==> src/rtl/pipeline_controller.sv <==
// pipeline_controller: stall / flush / PC-redirect sequencing for an in-order
// pipeline. Arbitrates peripheral (Wishbone) stalls, branch mispredicts and
// load-use hazards, with a sticky watchdog on long peripheral waits.
// Build option: define PIPE_PERF_CNT_EN to build the stall/flush/redirect
// performance counters; otherwise the counter ports read constant zero.
module pipeline_controller (
  input  logic        clk_i,
  input  logic        rst_i,
  input  logic        load_stall_i,
  input  logic        branch_mispredict_i,
  input  logic [31:0] redirect_pc_i,
  input  logic        peripheral_stall_i,
  output logic        stall_if_o,
  output logic        stall_id_o,
  output logic        flush_if_o,
  output logic        flush_id_o,
  output logic        pc_redirect_en_o,
  output logic [31:0] pc_redirect_o,
  output logic [1:0]  state_o,
  output logic        periph_timeout_o,
  output logic [31:0] stall_cnt_o,
  output logic [31:0] flush_cnt_o,
  output logic [31:0] redirect_cnt_o
);

  typedef enum logic [1:0] {
    ST_RUN         = 2'b00,
    ST_LOAD_BUBBLE = 2'b01,
    ST_REDIRECT    = 2'b10,
    ST_PERIPH_WAIT = 2'b11
  } state_e;

  state_e      state_q, state_d;
  logic        pending_valid_q, pending_valid_d;
  logic [31:0] pending_pc_q, pending_pc_d;
  logic [7:0]  wd_cnt_q, wd_cnt_d;
  logic        timeout_q, timeout_d;

  // Event decode shared by next-state and output logic.
  // A latched redirect is only released on the first non-stalled PERIPH_WAIT
  // cycle; it beats a live mispredict arriving in that same cycle because the
  // older mispredict is the architecturally earlier one.
  // Load hazards are ignored in LOAD_BUBBLE (bubble already inserted) and in
  // REDIRECT (the ID stage holds a squashed instruction).
  logic issue_pending;
  logic take_redirect;
  logic load_honored;
  logic take_load;
  logic [31:0] redirect_target;

  assign issue_pending   = (state_q == ST_PERIPH_WAIT) && !peripheral_stall_i && pending_valid_q;
  assign take_redirect   = !peripheral_stall_i && (issue_pending || branch_mispredict_i);
  assign load_honored    = (state_q == ST_RUN) || (state_q == ST_PERIPH_WAIT);
  assign take_load       = !peripheral_stall_i && !take_redirect && load_stall_i && load_honored;
  assign redirect_target = issue_pending ? pending_pc_q : redirect_pc_i;

  // State register.
  always_ff @(posedge clk_i) begin
    if (rst_i) begin
      state_q <= ST_RUN;
    end else begin
      state_q <= state_d;
    end
  end

  // Next-state selection in fixed priority: peripheral, redirect, load.
  always_comb begin
    state_d = ST_RUN;
    if (peripheral_stall_i) begin
      state_d = ST_PERIPH_WAIT;
    end else if (take_redirect) begin
      state_d = ST_REDIRECT;
    end else if (take_load) begin
      state_d = ST_LOAD_BUBBLE;
    end
  end

  // Outputs from state plus live inputs; everything forced quiet during reset.
  always_comb begin
    stall_if_o       = 1'b0;
    stall_id_o       = 1'b0;
    flush_if_o       = 1'b0;
    flush_id_o       = 1'b0;
    pc_redirect_en_o = 1'b0;
    pc_redirect_o    = 32'h0;
    if (!rst_i) begin
      if (peripheral_stall_i) begin
        stall_if_o = 1'b1;
        stall_id_o = 1'b1;
      end else if (take_redirect) begin
        pc_redirect_en_o = 1'b1;
        pc_redirect_o    = redirect_target;
        flush_if_o       = 1'b1;
        flush_id_o       = 1'b1;
      end else if (take_load) begin
        stall_if_o = 1'b1;
        flush_id_o = 1'b1;
      end else if (state_q == ST_REDIRECT) begin
        flush_if_o = 1'b1;
      end
    end
  end

  // Pending-redirect capture: a mispredict hidden by a peripheral stall is
  // remembered (first one wins) and dropped once it has been issued.
  always_comb begin
    pending_valid_d = pending_valid_q;
    pending_pc_d    = pending_pc_q;
    if (peripheral_stall_i && branch_mispredict_i && !pending_valid_q) begin
      pending_valid_d = 1'b1;
      pending_pc_d    = redirect_pc_i;
    end else if (issue_pending) begin
      pending_valid_d = 1'b0;
    end
  end

  // Watchdog: saturating run length of consecutive PERIPH_WAIT cycles; clears
  // whenever the wait ends. The timeout flag is sticky until reset.
  always_comb begin
    wd_cnt_d = 8'h00;
    if ((state_q == ST_PERIPH_WAIT) && peripheral_stall_i) begin
      wd_cnt_d = (wd_cnt_q == 8'hFF) ? 8'hFF : wd_cnt_q + 8'h01;
    end
    timeout_d = timeout_q || (wd_cnt_d == 8'hFF);
  end

  // Pending-redirect and watchdog registers.
  always_ff @(posedge clk_i) begin
    if (rst_i) begin
      pending_valid_q <= 1'b0;
      pending_pc_q    <= 32'h0;
      wd_cnt_q        <= 8'h00;
      timeout_q       <= 1'b0;
    end else begin
      pending_valid_q <= pending_valid_d;
      pending_pc_q    <= pending_pc_d;
      wd_cnt_q        <= wd_cnt_d;
      timeout_q       <= timeout_d;
    end
  end

  assign state_o          = state_q;
  assign periph_timeout_o = timeout_q;

`ifdef PIPE_PERF_CNT_EN
  logic [31:0] stall_cnt_q, flush_cnt_q, redirect_cnt_q;

  // Performance counters, free-running and wrapping.
  always_ff @(posedge clk_i) begin
    if (rst_i) begin
      stall_cnt_q    <= 32'h0;
      flush_cnt_q    <= 32'h0;
      redirect_cnt_q <= 32'h0;
    end else begin
      if (stall_if_o)       stall_cnt_q    <= stall_cnt_q + 32'd1;
      if (flush_id_o)       flush_cnt_q    <= flush_cnt_q + 32'd1;
      if (pc_redirect_en_o) redirect_cnt_q <= redirect_cnt_q + 32'd1;
    end
  end

  assign stall_cnt_o    = stall_cnt_q;
  assign flush_cnt_o    = flush_cnt_q;
  assign redirect_cnt_o = redirect_cnt_q;
`else
  assign stall_cnt_o    = 32'h0;
  assign flush_cnt_o    = 32'h0;
  assign redirect_cnt_o = 32'h0;
`endif

endmodule

==> config.mk <==
export PLATFORM = ihp-sg13g2
export DESIGN_NAME = pipeline_controller
export DESIGN_NICKNAME = d
export VERILOG_FILES = /design/src/rtl/pipeline_controller.sv
export SDC_FILE = /design/constraint.sdc
export NUM_CORES = 1
export LEC_CHECK = 0
export BUFFER_PORTS_ARGS = -buffer_cell sg13g2_buf_2
export CORE_ASPECT_RATIO = 1.4
export CORE_MARGIN = 22
export CORE_UTILIZATION = 45
export CTS_BUF_LIST = sg13g2_buf_16
export CTS_CLUSTER_SIZE = 7
export DETAILED_ROUTE_END_ITERATION = 8
export PLACE_DENSITY = 0.85
export SYNTH_ARGS = -nofsm -noshare
export SYNTH_HDL_FRONTEND = slang
export SYNTH_SLANG_ARGS = --single-unit
==> constraint.sdc <==
create_clock -name clk_i -period 1.1 [get_ports clk_i]
set_input_delay 0.055 -clock clk_i [delete_from_list [all_inputs] [get_ports clk_i]]
set_output_delay 0.055 -clock clk_i [all_outputs]
set_load 0.02 [all_outputs]
==> reports/qor.yml, run 1 <==
cts_buffers: 9
hpwl_um: 11000
final_nets: 578
die_w_um: 139
vias: 2598
worstPathMaxFanout: 8
rows: 35
layout_commonest_cell: "tielo"
wl_per_cell_um: 25.4
switching_share_pct: 19.6
antenna_found_initial: 0
slew_violations: 0
p_per_area_nw_per_um2: 602
syn_area_per_cell_um2: 14.9
power.internal_uw: 3690
hold_viol_final: 0
ys_seq_elements: 44
area_delta_synth_final_pct: 33.8
dr_wl_metal3_um: 5250
violations: "setup timing"
gp_congestion: 0.597
n_antenna_cell: 0
grt_pass1_wl_um: 19300
grt_max_degree: 9
grt_usage_pct: 7.22
dr_wl_metal4_um: 342
finalCritPeriodShare_pct: 102
seqPwrFrac_pct: 49.4
drc: 0
cts_tree: "built"
cts.path.max_buffers: 2
numClockSinks: 44
overflow: 0
core_region_area_um2: 12600
endpoint_kind: "output port"
hold_class: "in2reg"
clk_latency_ns: 0.16
viasPerCell: 4.78
yosysWarnings: 1
netlist_area_um2: 5710
htreeDepth: 3
worst_slack_ns: -0.0182
yosysSeqAreaShare_pct: 37.8
drv_fanout: 0
totalWireLength_um: 13800
final-setup-viol-count: 7
switching_power_uw: 902
outcome: "finished, violations left"
n_tap_cell: 0
mostFrequentLayoutCells: "tielo (96), buf_2 (87), nor3_2 (49), tiehi (44), dfrbpq_1 (42)"
fmax_mhz: 894
critPathArrivalTime_ns: 1.06
cts_root_buffer: "buf_16"
p_leak_uw: 0.355
grt_pass1_vias: 2603
ctsHoldBuffers: 0
drt_pre_antenna_iters: 4
drv_cap: 0
power_uw: 4590
antenna_left: 0
clkPwrFrac_pct: 37.1
drt-initial-drc-count: 131
instances_no_fill: 543
synthDistinctLibCells: 29
wl_metal2_um: 8210
rsz0062_at_grt: "yes"
io_buffers: 76
io_pins: 173
syn_inst: 384
worst_pin_slew_ns: 0.234
ir_drop_uv: 7400
power_frac_comb_pct: 13.5
drive_gt1_share_pct: 30.9
fillerInstances: 672
slew_headroom_pct: 90.7
setup-tns-final_ns: -0.0329
path_clk_slew_ns: 0.02
die-area_um2: 24700
die_y_um: 177
crit_type: "reg2out"
worstPathRequired_ns: 1.04
fin_skew_ns: 0.00131
dp.cells: 515
initial_utilization_pct: 45.4
post-route-min-period_ns: 1.12
critPathLaunchType: "register"
routing by layer:
layer   share of wire (%)  global-route usage, %  vias to the layer above
Metal5                  0                      0                        -
Metal2                 59                   20.6                     1156
Metal4                2.5                  0.193                        0
Metal3                 38                   9.59                       57
Metal1                  -                      -                     1385
state kept, by name (all words and copies together), names as in the netlist:
name              count
state_o               2
pending_pc_q         32
periph_timeout_o      1
pending_valid_q       1
wd_cnt_q              8
worst paths after layout:
path                                                   start                             to  slack (ns)  cells past startpoint
worst min-delay path                     branch_mispredict_i   pending_valid_q$_SDFFE_PP0P_        0.12                      3
worst min register to register   periph_timeout_o$_SDFF_PP0_    periph_timeout_o$_SDFF_PP0_        0.30                      2
worst max register to register  pending_valid_q$_SDFFE_PP0P_  pending_pc_q[21]$_SDFFE_PP0P_        0.05                      6
worst max-delay path                   state_o[1]$_SDFF_PP0_               pc_redirect_o[4]       -0.02                      6
power groups by stage:
stage	logic, uW	registers [uW]	clock network (uW)
2_1_floorplan	480	2280	0
3_3_place_gp	523	2280	0
3_5_place_dp	530	2280	0
4_1_cts	551	2270	1730
5_1_grt	668	2270	1790
6_report	619	2270	1700
synth_stat cells:
library cell / n / share of area, %
buf_1: 110 / 14
dfrbpq_1: 44 / 38
nor3_1: 40 / 6.4
nor2_1: 35 / 4.5
nor2b_1: 33 / 5.2
mux2_1: 32 / 10
nor3_2: 28 / 8.0
a21oi_1: 11 / 1.7
nand3_1: 7 / 1.1
buf_8: 5 / 2.1
and4_1: 4 / 1.0
nand2_1: 4 / 0.51
buf_16: 3 / 2.4
inv_1: 3 / 0.29
nand2b_1: 3 / 0.48
o21ai_1: 3 / 0.48
a21o_1: 2 / 0.45
and3_1: 2 / 0.45
buf_2: 2 / 0.32
buf_4: 2 / 0.51
nand3b_1: 2 / 0.45
xnor2_1: 2 / 0.51
and2_1: 1 / 0.16
nand4_1: 1 / 0.19
nor2b_2: 1 / 0.22
or2_1: 1 / 0.16
tiehi: 1 / 0.13
tielo: 1 / 0.13
xor2_1: 1 / 0.25
critical path, cell delays in order, from the launching register on:
cell and delay, ns:
dfrbpq_1 0.19, and3_1 0.16, o21ai_1 0.11, buf_2 0.12, buf_8 0.09, nor3_2 0.10, buf_2 0.13
cells by family (layout without fill, tap and decap cells):
logic type | count (synthesis) | in the layout | synth area share (%)
multiplexers | 32 | 32 | 10.2
flip-flops | 44 | 44 | 37.8
AND/OR/NAND/NOR | 162 | 162 | 28.8
other | 2 | 140 | 0.254
buffers and inverters | 125 | 146 | 19.6
XOR/XNOR | 3 | 3 | 0.763
AO/OA/AOI/OAI | 16 | 16 | 2.67
stage by stage:
stage | utilization [%] | setup slack (ns) | cell area (um^2) | hold WS [ns]
after global routing | 60.7 | -0.0794 | 7640 | 0.125
final | 60.7 | -0.0182 | 7640 | 0.118
after CTS | 57.7 | -0.0400 | 7260 | 0.103
after floorplan | - | 0.0767 | 6710 | 0.149
after detailed placement | 52.9 | 0.0396 | 6650 | 0.283
after global placement | 52.9 | 0.100 | 6650 | 0.272
final cells by class:
class	instances	area, um^2	area share, %
timing repair buffer	130	1430	18.7
tie	140	1020	13.3
sequential	44	2160	28.3
multi-input combinational	213	2590	33.9
clock buffer	9	408	5.35
inverter	3	16.3	0.214
clock inverter	4	21.8	0.285
what timing repair did:
action,in CTS,in global routing
gates cloned,0,0
setup buffers,4,12
endpoints found under the setup margin,34,57
gates resized for setup,22,37
pin swaps,11,24
(Power assumes the default switching activity.)
==> inputs of run 2 (changes only) <==
Settings changed: CELL_PAD_IN_SITES_DETAIL_PLACEMENT set to 2, CELL_PAD_IN_SITES_GLOBAL_PLACEMENT set to 2, CORE_UTILIZATION 45 to 28, PLACE_DENSITY 0.85 to 0.89.
==> run 2 against run 1 <==
  * The flow still finishes with violations (setup timing)
  * Worst setup slack got worse by 0.0020 ns
  * Routed wire length increased by 16%
  * Cell count decreased by 0.37%
  * Non-clock buffer count decreased by 2
  * Clock power about the same
  * Combinational power increased by 4.0%
  * Register-to-register slack improved by 0.02 ns
  * Final area increased by 1.5%
  * Sequential power about the same
  * Utilization decreased by 22 points
  * Clock skew about the same
  * Critical path type unchanged
  * Critical endpoint is now pc_redirect_o[6]
  * Largest power group unchanged
==> reports/qor.yml, run 2 (synthesis gave the netlist of run 1 again) <==
dr_wl_metal4_um: 67  # -80%
area_delta_synth_final_pct: 35.8
grt_max_degree: 9  # unchanged
slew_violations: 0  # unchanged
cts.path.max_buffers: 2  # unchanged
dr_wl_metal3_um: 7280  # +39%
numClockSinks: 44  # unchanged
vias: 2610  # +0.46%
layout_commonest_cell: "tielo"
hpwl_um: 13200  # +19%
design_area_um2: 7750  # +1.5%
viasPerCell: 4.82  # +0.83%
cts_tree: "built"
grt_pass1_vias: 2963  # +14%
die-area_um2: 35100  # +42%
crit_top_cell: "buf_2"
totalWireLength_um: 16000  # +16%
drv_cap: 0  # unchanged
final-setup-viol-count: 10  # +3
slew_headroom_pct: 89.5  # -1.2 points
wl_per_cell_um: 29.6  # +16%
drive_gt1_share_pct: 34.6  # +3.6 points
cp-startpoint: "pending_valid_q$_SDFFE_PP0P_"
core_region_area_um2: 20000  # +59%
post_dp_cell_area_um2: 6700  # +0.79%
antenna_left: 0  # unchanged
timing.rr.start: "pending_valid_q$_SDFFE_PP0P_"
rsz0062_at_grt: "yes"
crit_path_max_incr_delay_ns: 0.18  # about the same
post-route-min-period_ns: 1.12  # +0.00200 ns
crit_type: "reg2out"
violations: "setup timing"
io_buffers: 76  # unchanged
p_leak_uw: 0.800  # +130%
grt_usage_pct: 5.92  # -1.3 points
final_nets: 576  # -0.35%
fmax_mhz: 893  # -0.18%
hold_class: "in2reg"
die_w_um: 165  # +18%
dp.cells: 518  # +0.58%
instances_no_fill: 541  # -0.37%
hold_viol_final: 0  # unchanged
setup-tns-final_ns: -0.0500  # -0.0171 ns
grt_pass1_wl_um: 22800  # +18%
endpoint_kind: "output port"
ctsHoldBuffers: 0  # unchanged
cp.buffers_inverters: 3  # unchanged
critPathArrivalTime_ns: 1.07  # about the same
fin_skew_ns: 0.00166  # +0.000353 ns
wl_metal2_um: 8660  # +5.4%
drv_fanout: 0  # unchanged
rows: 44  # +26%
outcome: "finished, violations left"
p_per_area_nw_per_um2: 597  # -0.77%
slowest_stage: "dfrbpq_2"
worst_slack_ns: -0.0202  # -0.00200 ns
die_y_um: 213  # +20%
crit_family: "buffers and inverters"
worst_pin_slew_ns: 0.264  # +0.0300 ns
cp_cell_sequence: "and3_2 > o21ai_1 > buf_2 > buf_8 > nor3_2 > buf_2"
cts_root_buffer: "buf_16"
drt_pre_antenna_iters: 4  # unchanged
finalCritPeriodShare_pct: 102  # +0.18 points
clk_latency_ns: 0.16  # about the same
fin_util_pct: 38.7  # -22 points
path_clk_slew_ns: 0.02  # about the same
initial_utilization_pct: 28.5  # -17 points
io_pins: 173  # unchanged
holdCritStartpoint: "branch_mispredict_i"
mostFrequentLayoutCells: "tielo (96), buf_2 (81), nor3_2 (61), tiehi (44), dfrbpq_1 (42)"
drt-initial-drc-count: 138  # +5.3%
htreeDepth: 3  # unchanged
cts_buffers: 9  # unchanged
regMostFlops: "pending_pc_q"
n_tap_cell: 0  # unchanged
antenna_found_initial: 0  # unchanged
worstPathMaxFanout: 8  # unchanged
gp_congestion: 0.551  # -7.7%
overflow: 0  # unchanged
drc: 0  # unchanged
worstPathRequired_ns: 1.04  # about the same
n_antenna_cell: 0  # unchanged
critPathLaunchType: "register"
largest_register_ffs: 32  # unchanged
ir_drop_uv: 17700  # +140%
-- run 2: power breakdown --
group	internal, uW	switching [uW]	total [uW]
combinational	255	389	644
clock	1200	513	1710
sequential	2250	25.6	2270
total	3700	928	4630
-- run 2: final timing paths --
kind	endpoint	slack (ns)	cells after the start
min reg2reg	periph_timeout_o$_SDFF_PP0_	0.30	2
min	pending_valid_q$_SDFFE_PP0P_	0.14	3
max reg2reg	pending_pc_q[14]$_SDFFE_PP0P_	0.07	7
max	pc_redirect_o[6]	-0.02	6
-- run 2: layer usage --
metal   share of wire (%)  vias up  global-route usage (%)
Metal1                  -     1391                       -
Metal2                 54     1205                    15.1
Metal3                 45       14                    9.21
Metal4               0.42        0                       0
Metal5                  0        -                       0
-- run 2: area by class of cell --
cell class                 count  area [um^2]
clock buffer                   9          408
timing repair buffer         128         1440
clock inverter                 4         21.8
tie                          140         1020
sequential                    44         2160
inverter                       3         18.1
multi-input combinational    213         2690
fill                        1365        12300
-- run 2: stage by stage --
stage / hold slack [ns] / setup WS, ns / total power [uW]
floorplan: 0.149 / 0.0767 / 2760
global placement: 0.280 / 0.0477 / 2820
detailed placement: 0.296 / -0.000547 / 2830
CTS: 0.118 / -0.0708 / 4610
global route: 0.139 / -0.0954 / 4770
finish: 0.142 / -0.0202 / 4630
-- run 2: repair_timing --
item / in CTS / in global routing
pin swaps: 24 / 24
setup endpoints to repair: 33 / 57
setup buffers: 6 / 4
gates cloned: 0 / 0
gates resized for setup: 53 / 32
-- run 2: tightest hold or removal path, delay by kind of cell --
| kind | cells | cell delay (ns) |
|---|---|---|
| simple gates | 1 | 0.05 |
| compound gates | 1 | 0.06 |
| buf+inv | 1 | 0.10 |
==> inputs of run 3 (changes only) <==
Settings changed: ABC_AREA set to 1, CAP_MARGIN set to 10, CORE_UTILIZATION 28 to 25.
==> run 3 against run 2 <==
  * The run still ends with setup timing unresolved
  * Global-route usage grew 0.20 points
  * Clock power is essentially flat
  * First-iteration DRC count is 33% lower
  * Final area shrank 7.6%
  * Combinational power down 15%
  * Clock-buffer cell count stayed put
  * Sequential share of layout area rose by 2.3 points
  * Clock skew hardly changed
  * Fmax is 9.6% lower
  * Register-to-register slack worse by 0.16 ns
  * Hold slack worse by 0.031 ns
==> reports/qor.yml, run 3 <==
outcome: "finished, violations left"
violations: "setup timing"
ys_top_cells_by_count: "buf_1 (113), a21oi_1 (75), o21ai_1 (65), inv_1 (45), dfrbpq_1 (44)"
syn_inst: 395  # +2.9%
critPathLaunchType: "register"
mostFrequentLayoutCells: "tielo (96), buf_2 (85), o21ai_1 (65), a21oi_1 (65), inv_1 (47)"
ir_drop_uv: 14600  # -18%
hold_viol_final: 0  # unchanged
numClockSinks: 44  # unchanged
ctsHoldBuffers: 0  # unchanged
worstPathMaxFanout: 8  # unchanged
p_per_area_nw_per_um2: 636  # +6.5%
cts_buffers: 9  # unchanged
netlist_area_um2: 4970  # -13%
path_clk_slew_ns: 0.02  # about the same
setup-tns-final_ns: -2.99  # -2.94 ns
drc: 0  # unchanged
worst_pin_slew_ns: 0.211  # -0.0533 ns
worstPathRequired_ns: 1.04  # about the same
grt_pass1_vias: 2971  # +0.27%
hold_depth: 3  # unchanged
yosysWarnings: 1  # unchanged
worst_slack_ns: -0.139  # -0.119 ns
clkPwrFrac_pct: 37.7  # +0.7 points
n_tap_cell: 0  # unchanged
die-area_um2: 34400  # -1.9%
n_antenna_cell: 0  # unchanged
cts.path.max_buffers: 2  # unchanged
hpwl_um: 13400  # +2.0%
io_pins: 173  # unchanged
grt_usage_pct: 6.12  # +0.20 points
ys_seq_elements: 44  # unchanged
post-route-min-period_ns: 1.24  # +0.119 ns
totalWireLength_um: 16200  # +0.87%
endpoint_kind: "output port"
p_leak_uw: 0.783  # -2.1%
io_buffers: 76  # unchanged
slew_violations: 0  # unchanged
rows: 43  # -2.3%
seqPwrFrac_pct: 50.2  # +1.1 points
grt_pass1_wl_um: 22800  # -0.22%
antenna_found_initial: 0  # unchanged
dr_wl_metal3_um: 7160  # -1.6%
clk_latency_ns: 0.16  # about the same
vias: 2728  # +4.5%
fmax_mhz: 807  # -9.6%
rsz0062_at_grt: "yes"
die_y_um: 211  # -1.0%
power_frac_comb_pct: 12.1  # -1.8 points
slew_headroom_pct: 91.6  # +2.1 points
synthDistinctLibCells: 20  # -31%
gp_congestion: 0.621  # +13%
drt-initial-drc-count: 93  # -33%
htreeDepth: 3  # unchanged
ys.flop_type: "dfrbpq_1"
cts_root_buffer: "buf_16"
regMostFlops: "pending_pc_q"
synth_top_area_share_pct: 43.4  # +5.6 points
drv_fanout: 0  # unchanged
syn_area_per_cell_um2: 12.6  # -15%
power.internal_uw: 3630  # -1.9%
whs_ns: 0.111  # -0.0310 ns
overflow: 0  # unchanged
finalCritPeriodShare_pct: 113  # +11 points
critPathArrivalTime_ns: 1.18  # +0.11 ns
initial_utilization_pct: 25.8  # -2.7 points
drt_pre_antenna_iters: 4  # unchanged
drive_gt1_share_pct: 24.6  # -10 points
yosysSeqAreaShare_pct: 43.4  # +5.6 points
reg2reg_depth: 8  # +1
dr_wl_metal4_um: 277  # +310%
viasPerCell: 4.79  # -0.80%
grt_max_degree: 9  # unchanged
hold_class: "in2reg"
drv_cap: 0  # unchanged
final-setup-viol-count: 39  # +29
fin_skew_ns: 0.00172  # +0.0000537 ns
switching_share_pct: 20.3  # +0.28 points
final_nets: 605  # +5.0%
die_w_um: 163  # -0.93%
yosysMostFrequentCell: "buf_1"
largest_register_ffs: 32  # unchanged
antenna_left: 0  # unchanged
cts_tree: "built"
area_delta_synth_final_pct: 44.2
core_region_area_um2: 19300  # -3.8%
wl_per_cell_um: 28.3  # -4.3%
yosys-top-cells-area: "dfrbpq_1 (43%), buf_1 (17%), a21oi_1 (14%)"
switching_power_uw: 926  # -0.16%
crit_type: "reg2out"
synth_top_area_cell: "dfrbpq_1"
layout_commonest_cell: "tielo"
wl_metal2_um: 8710  # +0.58%
## run 3: what timing repair did
action,in CTS,in global routing
gates resized for setup,43,23
setup endpoints to repair,39,42
pin swaps,6,12
setup buffers,11,10
## run 3: layer usage
layer / track usage (%) / vias up / share of wire [%]
Metal1: - / 1436 / -
Metal2: 15.3 / 1250 / 54
Metal5: 0 / - / 0
Metal3: 9.62 / 42 / 44
Metal4: 0.144 / 0 / 1.7
## run 3: final timing paths
kind / startpoint / slack, ns / endpoint
min reg2reg: pending_pc_q[28]$_SDFFE_PP0P_ / 0.29 / pending_pc_q[28]$_SDFFE_PP0P_
max reg2reg: wd_cnt_q[0]$_SDFF_PP0_ / -0.09 / periph_timeout_o$_SDFF_PP0_
max: state_o[1]$_SDFF_PP0_ / -0.14 / pc_redirect_o[11]
min: redirect_pc_i[8] / 0.11 / pending_pc_q[8]$_SDFFE_PP0P_
## run 3: worst max-delay path, stage by stage, from the launching register on
cell and delay, ns:
dfrbpq_2 0.19, nand2_2 0.07, nor2_2 0.08, nor2_2 0.06, nor2_2 0.11, buf_8 0.13
buf_2 0.08, o21ai_1 0.07, a21oi_2 0.11, buf_8 0.10
## run 3: power by group through the flow
stage | logic, uW | clock network, uW | registers, uW
floorplan | 364 | 0 | 2300
global placement | 451 | 0 | 2300
detailed placement | 468 | 0 | 2300
CTS | 501 | 1760 | 2290
global route | 610 | 1810 | 2290
finish | 550 | 1720 | 2290
## run 3: cell type report
cell class | count | area [um^2]
tie | 140 | 1020
clock buffer | 9 | 408
inverter | 45 | 249
multi-input combinational | 188 | 1780
sequential | 44 | 2160
fill | 1372 | 12100
timing repair buffer | 140 | 1530
clock inverter | 4 | 21.8
## run 3: logic make-up after synthesis
logic type | share of synthesized area [%]
buf+inv | 22.0
compound gates | 25.6
flops | 43.4
other cells | 0.292
xor+xnor | 1.17
simple gates | 7.56
## run 3: through the flow
step / area, um^2 / power (uW) / instances / util [%] / worst slack (ns)
final: 7160 / 4560 / 570 / 37.2 / -0.139
after global routing: 7160 / 4710 / 570 / 37.2 / -0.229
after CTS: 7000 / 4540 / 564 / 36.3 / -0.129
after detailed placement: 6210 / 2770 / 541 / 32.2 / -0.0526
after global placement: 6210 / 2750 / 541 / 32.2 / 0.0366
after floorplan: 5970 / 2660 / 533 / - / 0.0168
